**src/rtl/seg_arb_pkg.sv**
```systemverilog
// Shared encodings for the segment bus arbiter: segment codes,
// FSM states and grant bit positions.
package seg_arb_pkg;

    localparam logic [1:0] SEG_ES = 2'b00;
    localparam logic [1:0] SEG_CS = 2'b01;
    localparam logic [1:0] SEG_SS = 2'b10;
    localparam logic [1:0] SEG_DS = 2'b11;

    typedef enum logic [1:0] {
        IDLE  = 2'b00,
        ISSUE = 2'b01,
        DONE  = 2'b10
    } state_t;

    localparam int GNT_FETCH = 0;
    localparam int GNT_STK   = 1;
    localparam int GNT_DAT   = 2;

endpackage

```
**src/rtl/seg_bus_arbiter_if.sv**
```systemverilog
// Bus-cycle side of the arbiter: address/request out, ack back,
// plus the grant, segment-used and done status bundle.
interface seg_bus_if;

    logic        bus_req;
    logic [19:0] bus_addr;
    logic        bus_ack;
    logic [2:0]  grant;
    logic [1:0]  seg_used;
    logic [2:0]  done;

    modport master (
        output bus_req,
        output bus_addr,
        output grant,
        output seg_used,
        output done,
        input  bus_ack
    );

    modport slave (
        input  bus_req,
        input  bus_addr,
        input  grant,
        input  seg_used,
        input  done,
        output bus_ack
    );

endinterface

```
**src/rtl/seg_bus_arbiter_phys_addr_gen.sv**
```systemverilog
// Real-mode physical address: {seg,4'h0} + {4'h0,ofs}, wrapped to 20 bits.
// Purely combinational so the effective-address unit can reuse it.
module phys_addr_gen (
    input  logic [15:0] seg,
    input  logic [15:0] ofs,
    output logic [19:0] addr
);

    // A 20-bit sum drops the carry out of bit 19, giving the 1 MB wrap.
    assign addr = {seg, 4'h0} + {4'h0, ofs};

endmodule

```
**src/rtl/seg_bus_arbiter.sv**
```systemverilog
// Arbitrates prefetch, stack and EU data onto one bus address path.
// Define SEG_ARB_STARVE_GUARD_EN to let a starved fetch jump the queue.
module seg_bus_arbiter
    import seg_arb_pkg::*;
#(
    parameter int STARVE_LIMIT = 4
) (
    input  logic          CLK,
    input  logic          RST,
    input  logic [15:0]   seg_cs,
    input  logic [15:0]   seg_ds,
    input  logic [15:0]   seg_ss,
    input  logic [15:0]   seg_es,
    input  logic          fetch_req,
    input  logic [15:0]   fetch_ofs,
    input  logic          stk_req,
    input  logic [15:0]   stk_ofs,
    input  logic          dat_req,
    input  logic [15:0]   dat_ofs,
    input  logic [1:0]    dat_seg,
    input  logic          ovr_set,
    input  logic [1:0]    ovr_seg,
    seg_bus_if.master     bus
);

    if (STARVE_LIMIT < 1 || STARVE_LIMIT > 15) begin : g_bad_limit
        $error("STARVE_LIMIT must be 1..15");
    end

    state_t      state;
    state_t      nxt;
    logic        ovr_pend;
    logic [1:0]  ovr_reg;
    logic [2:0]  gnt_q;
    logic [19:0] addr_q;
    logic [1:0]  used_q;

    logic        any_req;
    logic        grab;
    logic        fetch_first;
    logic [2:0]  win;
    logic [1:0]  dat_eff;
    logic [1:0]  sel;
    logic [15:0] sel_seg;
    logic [15:0] sel_ofs;
    logic [19:0] sel_addr;

    assign any_req = fetch_req | stk_req | dat_req;
    assign grab    = (state == IDLE) && any_req;

`ifdef SEG_ARB_STARVE_GUARD_EN
    logic [3:0] starve_cnt;

    assign fetch_first = fetch_req && (starve_cnt == 4'(STARVE_LIMIT));

    always_ff @(posedge CLK or posedge RST) begin
        if (RST) begin
            starve_cnt <= '0;
        end else if (grab) begin
            if (win[GNT_FETCH] || !fetch_req)
                starve_cnt <= '0;
            else
                starve_cnt <= starve_cnt + 4'd1;
        end
    end
`else
    assign fetch_first = 1'b0;
`endif

    // Requests overlap, so this decoder is priority-ordered.
    always_comb begin
        win = '0;
        priority case (1'b1)
            fetch_first: win[GNT_FETCH] = 1'b1;
            stk_req:     win[GNT_STK]   = 1'b1;
            dat_req:     win[GNT_DAT]   = 1'b1;
            fetch_req:   win[GNT_FETCH] = 1'b1;
            default:     win = '0;
        endcase
    end

    // A prefix decoded in the grant cycle is bypassed straight in.
    always_comb begin
        dat_eff = dat_seg;
        if (ovr_set)
            dat_eff = ovr_seg;
        else if (ovr_pend)
            dat_eff = ovr_reg;
    end

    always_comb begin
        sel     = dat_eff;
        sel_ofs = dat_ofs;
        if (win[GNT_FETCH]) begin
            sel     = SEG_CS;
            sel_ofs = fetch_ofs;
        end else if (win[GNT_STK]) begin
            sel     = SEG_SS;
            sel_ofs = stk_ofs;
        end
    end

    always_comb begin
        sel_seg = seg_ds;
        unique case (sel)
            SEG_ES: sel_seg = seg_es;
            SEG_CS: sel_seg = seg_cs;
            SEG_SS: sel_seg = seg_ss;
            SEG_DS: sel_seg = seg_ds;
        endcase
    end

    phys_addr_gen u_pag (
        .seg  (sel_seg),
        .ofs  (sel_ofs),
        .addr (sel_addr)
    );

    always_ff @(posedge CLK or posedge RST) begin
        if (RST)
            state <= IDLE;
        else
            state <= nxt;
    end

    always_comb begin
        nxt = state;
        unique case (state)
            IDLE:    if (any_req) nxt = ISSUE;
            ISSUE:   if (bus.bus_ack) nxt = DONE;
            DONE:    nxt = IDLE;
            default: nxt = IDLE;
        endcase
    end

    always_ff @(posedge CLK or posedge RST) begin
        if (RST) begin
            gnt_q  <= '0;
            addr_q <= '0;
            used_q <= '0;
        end else if (grab) begin
            gnt_q  <= win;
            addr_q <= sel_addr;
            used_q <= sel;
        end else if (state == DONE) begin
            gnt_q  <= '0;
        end
    end

    always_ff @(posedge CLK or posedge RST) begin
        if (RST) begin
            ovr_pend <= 1'b0;
            ovr_reg  <= '0;
        end else begin
            if (ovr_set)
                ovr_reg <= ovr_seg;
            if (grab && win[GNT_DAT])
                ovr_pend <= 1'b0;
            else if (ovr_set)
                ovr_pend <= 1'b1;
        end
    end

    assign bus.bus_req  = (state == ISSUE);
    assign bus.bus_addr = addr_q;
    assign bus.grant    = gnt_q;
    assign bus.seg_used = used_q;
    assign bus.done     = (state == DONE) ? gnt_q : 3'b000;

endmodule

```
**src/flat_wrapper.sv**
```systemverilog
// flat-port wrapper written by rule: the top's interface ports become plain ports
module seg_bus_arbiter_flat import seg_arb_pkg::*;
#(
    parameter int STARVE_LIMIT = 4
)
  (CLK, RST, seg_cs, seg_ds, seg_ss, seg_es, fetch_req, fetch_ofs, stk_req, stk_ofs, dat_req, dat_ofs, dat_seg, ovr_set, ovr_seg, bus_bus_req, bus_bus_addr, bus_grant, bus_seg_used, bus_done, bus_bus_ack);
  seg_bus_if bus_i ();
  input  logic CLK;
  input  logic RST;
  input  logic [15:0] seg_cs;
  input  logic [15:0] seg_ds;
  input  logic [15:0] seg_ss;
  input  logic [15:0] seg_es;
  input  logic fetch_req;
  input  logic [15:0] fetch_ofs;
  input  logic stk_req;
  input  logic [15:0] stk_ofs;
  input  logic dat_req;
  input  logic [15:0] dat_ofs;
  input  logic [1:0] dat_seg;
  input  logic ovr_set;
  input  logic [1:0] ovr_seg;
  output wire logic [$bits(bus_i.bus_req)-1:0] bus_bus_req;
  output wire logic [$bits(bus_i.bus_addr)-1:0] bus_bus_addr;
  output wire logic [$bits(bus_i.grant)-1:0] bus_grant;
  output wire logic [$bits(bus_i.seg_used)-1:0] bus_seg_used;
  output wire logic [$bits(bus_i.done)-1:0] bus_done;
  input wire logic [$bits(bus_i.bus_ack)-1:0] bus_bus_ack;
  assign bus_bus_req = bus_i.bus_req;
  assign bus_bus_addr = bus_i.bus_addr;
  assign bus_grant = bus_i.grant;
  assign bus_seg_used = bus_i.seg_used;
  assign bus_done = bus_i.done;
  assign bus_i.bus_ack = bus_bus_ack;
  seg_bus_arbiter #(.STARVE_LIMIT(STARVE_LIMIT)) u_core (.CLK(CLK), .RST(RST), .seg_cs(seg_cs), .seg_ds(seg_ds), .seg_ss(seg_ss), .seg_es(seg_es), .fetch_req(fetch_req), .fetch_ofs(fetch_ofs), .stk_req(stk_req), .stk_ofs(stk_ofs), .dat_req(dat_req), .dat_ofs(dat_ofs), .dat_seg(dat_seg), .ovr_set(ovr_set), .ovr_seg(ovr_seg), .bus(bus_i));
endmodule
```
**config.mk**
```make
export PLATFORM = asap7
export DESIGN_NAME = seg_bus_arbiter_flat
export DESIGN_NICKNAME = d
export VERILOG_FILES = /design/src/rtl/seg_arb_pkg.sv /design/src/rtl/seg_bus_arbiter_if.sv /design/src/rtl/seg_bus_arbiter_phys_addr_gen.sv /design/src/rtl/seg_bus_arbiter.sv /design/src/flat_wrapper.sv
export SDC_FILE = /design/constraint.sdc
export NUM_CORES = 1
export LEC_CHECK = 0
export BUFFER_PORTS_ARGS = -buffer_cell BUFx2_ASAP7_75t_R
export CORE_UTILIZATION = 40
export CORNER = TC
export DETAILED_ROUTE_END_ITERATION = 6
export PLACE_DENSITY = 0.64
export SLEW_MARGIN = 25
export SYNTH_ARGS = -nofsm -noshare
export SYNTH_HDL_FRONTEND = slang
export SYNTH_SLANG_ARGS = --single-unit
```
**constraint.sdc**
```tcl
# times in ps, capacitances in fF
create_clock -name CLK -period 780 [get_ports CLK]
set_input_delay 78 -clock CLK [delete_from_list [all_inputs] [get_ports CLK]]
set_output_delay 78 -clock CLK [all_outputs]
set_load 3 [all_outputs]
```
==> results of run 1 <==
per-stage QoR:
stage,power (uW),cells
floorplan,282,487
global placement,328,698
global route,383,706
CTS,369,706
finish,367,706
detailed placement,330,698
path summary, 6_finish.rpt:
| check | cells after the start | end | slack (ps) |
|---|---|---|---|
| min | 2 | u_core.state[1]$_DFFE_PP0P_ | 38 |
| min reg2reg | 1 | u_core.ovr_reg[1]$_DFFE_PP0P_ | 57 |
| max reg2reg | 12 | u_core.bus.bus_addr[16]$_DFFE_PP0P_ | 219 |
| max in group asynchronous | 2 | u_core.bus.bus_addr[16]$_DFFE_PP0P_ | 698 |
| min in group asynchronous | 2 | u_core.bus.bus_addr[3]$_DFFE_PP0P_ | 47 |
| max | 12 | u_core.bus.bus_addr[16]$_DFFE_PP0P_ | 219 |
worst reg2reg max path: stages (launching register included):
cell and delay [ps]:
DFFASRHQNx1 81, AND2x2 39, OR3x1 54, OA211x2 74
OA21x2 41, OR3x1 35, FAx1 32, AND4x1 40
OA31x2 30, OA22x2 30, NOR2x1 24, OR5x1 48
AND5x1 25
layout by cell type (no fill, tap or decap), types with 5 or more instances in the layout:
master       count
AO21x1          32
NOR2x1           9
AO32x1          14
INVx1           39
NAND2x1         22
AOI21x1          6
TIEHIx1         30
OAI21x1         17
OR4x1            9
OA21x2          46
AO31x2           5
XOR2x2           7
AND3x1          28
AND2x2          52
BUFx4            5
BUFx2          151
OA31x2           8
DFFASRHQNx1     30
AND4x1          12
OA211x2          7
AO221x1         17
AOI221x1         5
XNOR2x2          6
OR2x2            6
OR3x1           19
cells by family (layout without fill, tap and decap cells):
kind of cell               count (synthesis)  count (layout)  share of synthesized area
buffers and inverters                     70             203                     0.0752
xor gates and xnor gates                  13              13                     0.0377
AOI/OAI and AO/OA                        171             171                      0.387
adders and majority gates                  4               4                     0.0108
and+or+nand+nor                          169             169                      0.283
DFF                                       30              30                      0.206
other                                      1              30                   0.000791
where the power goes:
part	internal, uW	leakage (uW)	total, uW	switching (uW)
Combinational	115	0.0430	240	125
Clock	21.8	0.00124	39.7	17.9
Sequential	76.0	0.00535	87.6	11.6
final cells by class:
cell class	count	share of cell area
clock buffer	7	0.0129
clock inverter	1	0.00127
inverter	42	0.0273
multi-input combinational	357	0.576
sequential	30	0.165
tap	86	0.0364
tie	30	0.0190
timing repair buffer	153	0.162
routing by layer:
metal,global-route usage,vias up
M1,-,1988
M2,0.213,2732
M3,0.203,352
M4,0.0371,111
M5,0.0445,2
M6,0,0
M7,0,-
==> flow_summary.toml, run 1 <==
[grt]
grt-ovfl-total = 0
grt_pass1_wl_mm = 2.48
grt_max_degree = 31
grt_pass1_vias = 4930
grt_usage = 0.102

[critical_path]
crit_fanout = 14
crit_type = "register to register"
cp-end-kind = "register"
startpoint_type = "register"
arrival_ps = 611
crit_start = "u_core.ovr_pend$_DFFE_PP0P_"
crit_family = "simple AND/OR/NAND/NOR gates"
cp_slowest_cell = "DFFASRHQNx1"
cp_cell_sequence = "AND2x2, OR3x1, OA211x2, OA21x2, OR3x1, FAx1, AND4x1, OA31x2, OA22x2, NOR2x1, OR5x1, AND5x1"
rr_startpoint = "u_core.ovr_pend$_DFFE_PP0P_"
path_common_cell = "OR3x1"
cp_num_buf_inv = 0
critPathRequiredTime_ps = 830
max_stage_delay_ps = 81

[synthesis]
async_reset_ff_frac = 1.00
synth_common_cells = "AND2x2 (52), OA21x2 (46), INVx1 (40), AO21x1 (32), DFFASRHQNx1 (30)"
yosysSeqAreaShare = 0.206
synth.avg_cell_area_um2 = 0.121
yosys_warnings = 1
synth_cells = 458
synth_area_um2 = 55.3
yosys-top-cells-area = "DFFASRHQNx1 (21%), OA21x2 (8.5%), AND2x2 (8.2%)"
synth_top_area_share = 0.206
yosysTopAreaCell = "DFFASRHQNx1"
synth_seq_cells = 30
synth_most_common_cell = "AND2x2"
synth.distinct_cells = 42
synthFlopType = "DFFASRHQNx1"

[final_layout]
multi_input_area_um2 = 39.7
drive_above_1_share = 0.502
fillers = 796
design_area_um2 = 68.9
area_growth_pct = 24.7
final-seq-area_um2 = 11.4
final_nets = 743
post-route-util = 0.507
largest_reg_flops = 20
antennaDiodeCount = 0

[status]
status = "finished clean"

[flow_run]
max-cap-violations = 0

[sta]
timing.final.crit_share = 0.719
clock_skew_ps = 4.92
slew_violations = 0
relSlewSlack = 0.320
setup_violations = 0
fin_crit_ps = 561
worst_pin_slew_ps = 218
hold_slack_ps = 37.7
finalHoldViolCount = 0
fmax_mhz = 1780
setup_ws_ps = 219
finalSetupTns_ps = 0
rsz0062_at_grt = "false"

[clock_network]
clock_latency_ps = 57
cts.path.max_buffers = 2
clk_pin_slew_worst_paths_ps = 22
cts_root_buf = "BUFx4"
h-tree-depth = 2
post-cts-setup-buffers = 0
cts_tree = "built"
cts.sink_count = 30
cts_resized = 0
postCtsHoldBufs = 0
cts_buffers = 5

[floorplan]
initial_core_util = 0.406
io_pins = 152
row_count = 43
core_um2 = 136
die_x_um = 13.8
die_area_um2 = 189
die_h_um = 13.8

[power_and_ir_drop]
power_density_nw_per_um2 = 5330
ir_worst_vdd_mv = 1.43
power.leakage_uw = 0.0496

[route]
drt_iter0_markers = 164
wl_m3_um = 757
vias = 5185
drt_wl_total_mm = 1.59
wl_per_cell_um = 2.25
vias_per_cell = 7.34
m2_length_um = 559
dr.pass1.iters = 4
ant_nets = 0
route.m4.wl_um = 168
drcViolationCount = 0

[min_path]
min_path_type = "primary input to register"
worstHoldStart = "bus_bus_ack"

[placed_design]
dpl.hpwl_mm = 1.34
port_buffers = 151
gp_congestion = 0.561
post_dp_cell_area_um2 = 68.0
dp_slack_ps = 169
Note: power is estimated with default switching activity, not from simulation.
==> inputs of run 2 (changes only) <==
- PLACE_DENSITY: 0.64 -> 0.66
- clock period: 780 -> 494 ps (I/O delays scaled with it)
==> run 2 against run 1 <==
Non-clock buffer count grew 34. Clock skew shrank 1.5 ps. Worst hold slack lost 28 ps. Power grew 63%. Global-route usage grew 0.27 points. Setup slack lost 210 ps. Combinational power grew 66%. Die area is the same. Cell area grew 4.8%. Sequential power grew 58%. Core utilization grew 2.4 points.
==> flow_summary.toml, run 2 (synthesis gave the netlist of run 1 again) <==
[clock_network]
cts_resized = 0
cts.sink_count = 30
cts_tree = "built"
cts_buffers = 5
cts.path.max_buffers = 2
clk_pin_slew_worst_paths_ps = 21
cts_root_buf = "BUFx4"
postCtsHoldBufs = 0
clock_latency_ps = 55
h-tree-depth = 2

[power_and_ir_drop]
power_switching_share = 0.414
pwr-share-seq = 0.230
combPwrFrac = 0.666
ir_worst_vdd_mv = 2.86
p_sw_uw = 249
p_int_uw = 351
power.leakage_uw = 0.0545
power_density_nw_per_um2 = 8310
p_total_uw = 600
pwr-share-clk = 0.104

[final_layout]
final_nets = 777
drive_above_1_share = 0.529
final_common_cell = "BUFx2"
layout.cells.non_filler = 740
fillers = 799
area_growth_pct = 30.6
antennaDiodeCount = 0
layout_common_cells = "BUFx2 (152), AND2x2 (52), OA21x2 (46)"
largest_reg_flops = 20
design_area_um2 = 72.2
multi_input_area_um2 = 39.9
final-seq-area_um2 = 11.4

[sta]
timing.final.crit_share = 0.987
relSlewSlack = 0.453
slew_violations = 0
fin_crit_ps = 488
worst_pin_slew_ps = 175
clock_skew_ps = 3.37
finalHoldViolCount = 0
setup_violations = 0
fmax_mhz = 2050
rsz0062_at_grt = "true"

[placed_design]
dpl.hpwl_mm = 1.36
dpl.cell_count = 719
post_dp_cell_area_um2 = 70.1
gp_congestion = 0.604
port_buffers = 151

[route]
route.m4.wl_um = 194
drt_wl_total_mm = 1.65
vias_per_cell = 7.34
vias = 5430
ant_nets = 0
wl_per_cell_um = 2.22
m2_length_um = 604
wl_m3_um = 763
drcViolationCount = 0
dr.pass1.iters = 4
drt_iter0_markers = 132

[critical_path]
critPathRequiredTime_ps = 544
startpoint_type = "register"
crit_type = "register to register"
arrival_ps = 538
crit_fanout = 5
cp-end-kind = "register"

[grt]
grt-ovfl-total = 0
grt_pass1_wl_mm = 2.54
grt_max_degree = 31
grt_usage = 0.104
grt_pass1_vias = 5061

[min_path]
min_path_type = "primary input to register"

[floorplan]
die_h_um = 13.8
die_x_um = 13.8
io_pins = 152
row_count = 43
core_um2 = 136
die_area_um2 = 189
initial_core_util = 0.406

[flow_run]
max-cap-violations = 0

[status]
status = "finished clean"
[run 2: cell types whose count changed in the layout (fill, tap and decap cells not counted), sizes merged]
cell	before	now
BUF	160	195
INV	43	42
[run 2: repair_timing]
item	4_1_cts	5_1_grt
pin swaps	0	14
cloned	0	0
endpoints found under the setup margin	2	6
setup buffers	1	12
[run 2: layer usage]
| layer | vias up | share of wire | global-route usage |
|---|---|---|---|
| M7 | - | 0 | 0 |
| M6 | 0 | 0 | 0 |
| M5 | 0 | 0.050 | 0.0378 |
| M4 | 85 | 0.12 | 0.0340 |
| M3 | 429 | 0.46 | 0.202 |
| M2 | 2860 | 0.37 | 0.237 |
| M1 | 2056 | - | - |
[run 2: worst paths after layout]
path                                               startpoint                                   to  slack, ps  depth (start not counted)
worst min-delay path                              bus_bus_ack          u_core.state[1]$_DFFE_PP0P_         10                          2
worst min register to register  u_core.ovr_reg[1]$_DFFE_PP0P_        u_core.ovr_reg[1]$_DFFE_PP0P_         57                          1
max in group asynchronous                                 RST   u_core.bus.bus_addr[8]$_DFFE_PP0P_        439                          3
min in group asynchronous                                 RST  u_core.bus.bus_addr[13]$_DFFE_PP0P_         26                          3
worst max-delay path              u_core.ovr_pend$_DFFE_PP0P_  u_core.bus.bus_addr[14]$_DFFE_PP0P_          6                         12
worst max register to register    u_core.ovr_pend$_DFFE_PP0P_  u_core.bus.bus_addr[14]$_DFFE_PP0P_          6                         12
[run 2: per-stage QoR]
step | setup TNS [ps] | utilization | worst slack, ps | hold slack, ps
final | 0 | 0.531 | 6.18 | 9.85
after global routing | -6.40 | 0.531 | -2.51 | 8.02
after CTS | 0 | 0.523 | 1.54 | 8.97
after detailed placement | 0 | 0.515 | 1.95 | 59.0
after global placement | 0 | 0.515 | 6.11 | 58.1
after floorplan | 0 | - | 1.23 | 52.4
[run 2: worst max-delay path, stage by stage, from the launching register on]
cell         delay [ps]
DFFASRHQNx1          82
AND2x2               38
OR3x1                33
OA211x2              46
OA21x2               30
OR3x1                34
FAx1                 31
AND4x1               39
OA31x2               29
OA22x2               31
OA31x2               33
XNOR2x2              34
AO21x1               20
[run 2: power groups by stage]
stage | logic, uW | registers, uW | clock network, uW
after floorplan | 312 | 135 | 0
after global placement | 388 | 140 | 0
after detailed placement | 390 | 141 | 0
after CTS | 391 | 138 | 62.9
after global routing | 418 | 141 | 65.5
final | 399 | 138 | 62.3
[run 2: cell type report]
class | instances | area share
inverters | 42 | 0.0258
clock buffers | 8 | 0.0133
well taps | 86 | 0.0347
multi-input cells | 357 | 0.553
repair buffers | 187 | 0.198
tie cells | 30 | 0.0182
flip-flops and latches | 30 | 0.157
==> inputs of run 3 (changes only) <==
- CORE_ASPECT_RATIO: unset -> 1.1
- CORE_UTILIZATION: 40 -> 43
- PLACE_DENSITY: 0.66 -> 0.7
==> run 3 against run 2 <==
Die area decreased by 5.9%. Combinational power down 1%. Cell count decreased by 0.95%. Clock power down 17%. Global-route usage grew 0.16 points. Setup slack gained 10 ps. Maximum frequency is 2.1% higher. Critical path type unchanged. Critical endpoint is now u_core.bus.bus_addr[16]$_DFFE_PP0P_.
==> flow_summary.toml, run 3 (synthesis gave the netlist of run 1 again) <==
[final_layout]
antennaDiodeCount = 0
largest_reg_flops = 20
design_area_um2 = 71.5
layout.cells.non_filler = 733
layout_common_cells = "BUFx2 (151), AND2x2 (52), OA21x2 (46)"
final_common_cell = "BUFx2"
drive_above_1_share = 0.527
area_growth_pct = 29.2
final_nets = 771

[power_and_ir_drop]
p_total_uw = 583
power_density_nw_per_um2 = 8160
power.leakage_uw = 0.0531
ir_worst_vdd_mv = 4.68

[route]
vias = 5325
drt_iter0_markers = 115
drcViolationCount = 0
vias_per_cell = 7.26
wl_per_cell_um = 2.15
ant_nets = 0
dr.pass1.iters = 4
drt_wl_total_mm = 1.57

[sta]
finalSetupTns_ps = 0
slew_violations = 0
timing.final.crit_share = 0.967
worst_pin_slew_ps = 211
fmax_mhz = 2090
fin_crit_ps = 478
finalHoldViolCount = 0
clock_skew_ps = 3.17
relSlewSlack = 0.342
rsz0062_at_grt = "false"
setup_violations = 0

[clock_network]
cts_buffers = 5
cts_tree = "built"
clock_latency_ps = 55
h-tree-depth = 2
clk_pin_slew_worst_paths_ps = 20
cts.path.max_buffers = 2
postCtsHoldBufs = 0
cts.sink_count = 30
cts_root_buf = "BUFx4"

[min_path]
min_to = "u_core.state[1]$_DFFE_PP0P_"
worstHoldStart = "bus_bus_ack"
holdPathStages = 2
min_path_type = "primary input to register"

[grt]
grt_pass1_vias = 5049
grt-ovfl-total = 0
grt_max_degree = 31
grt_usage = 0.106
grt_pass1_wl_mm = 2.43

[placed_design]
gp_congestion = 0.589
post_dp_cell_area_um2 = 70.0
port_buffers = 151
dpl.hpwl_mm = 1.33
dpl.cell_count = 719

[critical_path]
cp_cell_sequence = "BUFx3, NAND2x2, NAND3x1, AND3x1, OA21x2, OR3x1, FAx1, AND4x1, OA31x2, OA22x2, NOR2x2, OR5x1, AND5x1"
r2r_end = "u_core.bus.bus_addr[16]$_DFFE_PP0P_"
r2r_setup_slack_ps = 16
cp-end-kind = "register"
crit_type = "register to register"
reg2reg_depth = 13
arrival_ps = 528
crit_fanout = 11
critPathRequiredTime_ps = 544
max_stage_delay_ps = 72
rr_startpoint = "u_core.ovr_pend$_DFFE_PP0P_"
startpoint_type = "register"
cp_slowest_cell = "DFFASRHQNx1"
crit_family = "simple AND/OR/NAND/NOR gates"
cp_num_buf_inv = 1

[flow_run]
max-cap-violations = 0

[floorplan]
io_pins = 152
die_x_um = 12.8
die_h_um = 13.9
row_count = 43
core_um2 = 125
die_area_um2 = 178
initial_core_util = 0.443

[status]
status = "finished clean"
## run 3: repair_timing
item,in CTS,in global routing
pin swaps,0,7
gates resized for setup,0,1
setup buffers,1,6
endpoints found under the setup margin,1,2
endpoints found under the hold margin,0,0
## run 3: worst max path at each step
stage                                 from                                  end  slack (ps)  cells after the start
3_3_place_gp   u_core.ovr_pend$_DFFE_PP0P_  u_core.bus.bus_addr[16]$_DFFE_PP0P_          12                     13
4_1_cts        u_core.ovr_pend$_DFFE_PP0P_  u_core.bus.bus_addr[16]$_DFFE_PP0P_           7                     13
6_report       u_core.ovr_pend$_DFFE_PP0P_  u_core.bus.bus_addr[16]$_DFFE_PP0P_          16                     13
3_5_place_dp   u_core.ovr_pend$_DFFE_PP0P_  u_core.bus.bus_addr[16]$_DFFE_PP0P_           1                     13
5_1_grt        u_core.ovr_pend$_DFFE_PP0P_  u_core.bus.bus_addr[16]$_DFFE_PP0P_         0.2                     13
2_1_floorplan  u_core.ovr_pend$_DFFE_PP0P_  u_core.bus.bus_addr[16]$_DFFE_PP0P_           1                     13
## run 3: layout make-up
cell class                      count  area [um^2]
Clock buffer                        6        0.685
Clock inverter                      1       0.0729
Fill cell                         716         53.3
Inverter                           42         1.88
Multi-Input combinational cell    357         40.0
Sequential cell                    30         11.4
Tap cell                           86         2.51
Tie cell                           30         1.31
Timing Repair Buffer              181         13.6
## run 3: metrics by stage
| stage | util | hold slack [ps] | setup slack, ps |
|---|---|---|---|
| 6_report | 0.573 | 10.3 | 16.2 |
| 5_1_grt | 0.573 | 8.51 | 0.152 |
| 4_1_cts | 0.568 | 8.70 | 7.30 |
| 3_5_place_dp | 0.561 | 57.1 | 1.24 |
| 3_3_place_gp | 0.561 | 57.8 | 11.6 |
| 2_1_floorplan | - | 52.4 | 1.23 |
## run 3: per-layer routing
layer  vias to the layer above  global-route usage  part of all wire  routed length, um
M7                           -                   0                 0                  0
M6                           0                   0                 0                  0
M5                           0              0.0442             0.060                 95
M4                          95              0.0351              0.11                180
M3                         376               0.209              0.47                738
M2                        2811               0.230              0.36                560
M1                        2043                   -                 -                  -
## run 3: worst reg2reg max path: stages (launching register included)
cell and delay [ps]:
DFFASRHQNx1 72, BUFx3 28, NAND2x2 21, NAND3x1 37
AND3x1 31, OA21x2 27, OR3x1 35, FAx1 31
AND4x1 40, OA31x2 30, OA22x2 32, NOR2x2 19
OR5x1 46, AND5x1 24
## run 3: report_power, final
part           switching (uW)  internal (uW)  leakage (uW)
clock network            25.8           25.8      0.000912
logic                     201            193        0.0468
registers                17.6            120       0.00535
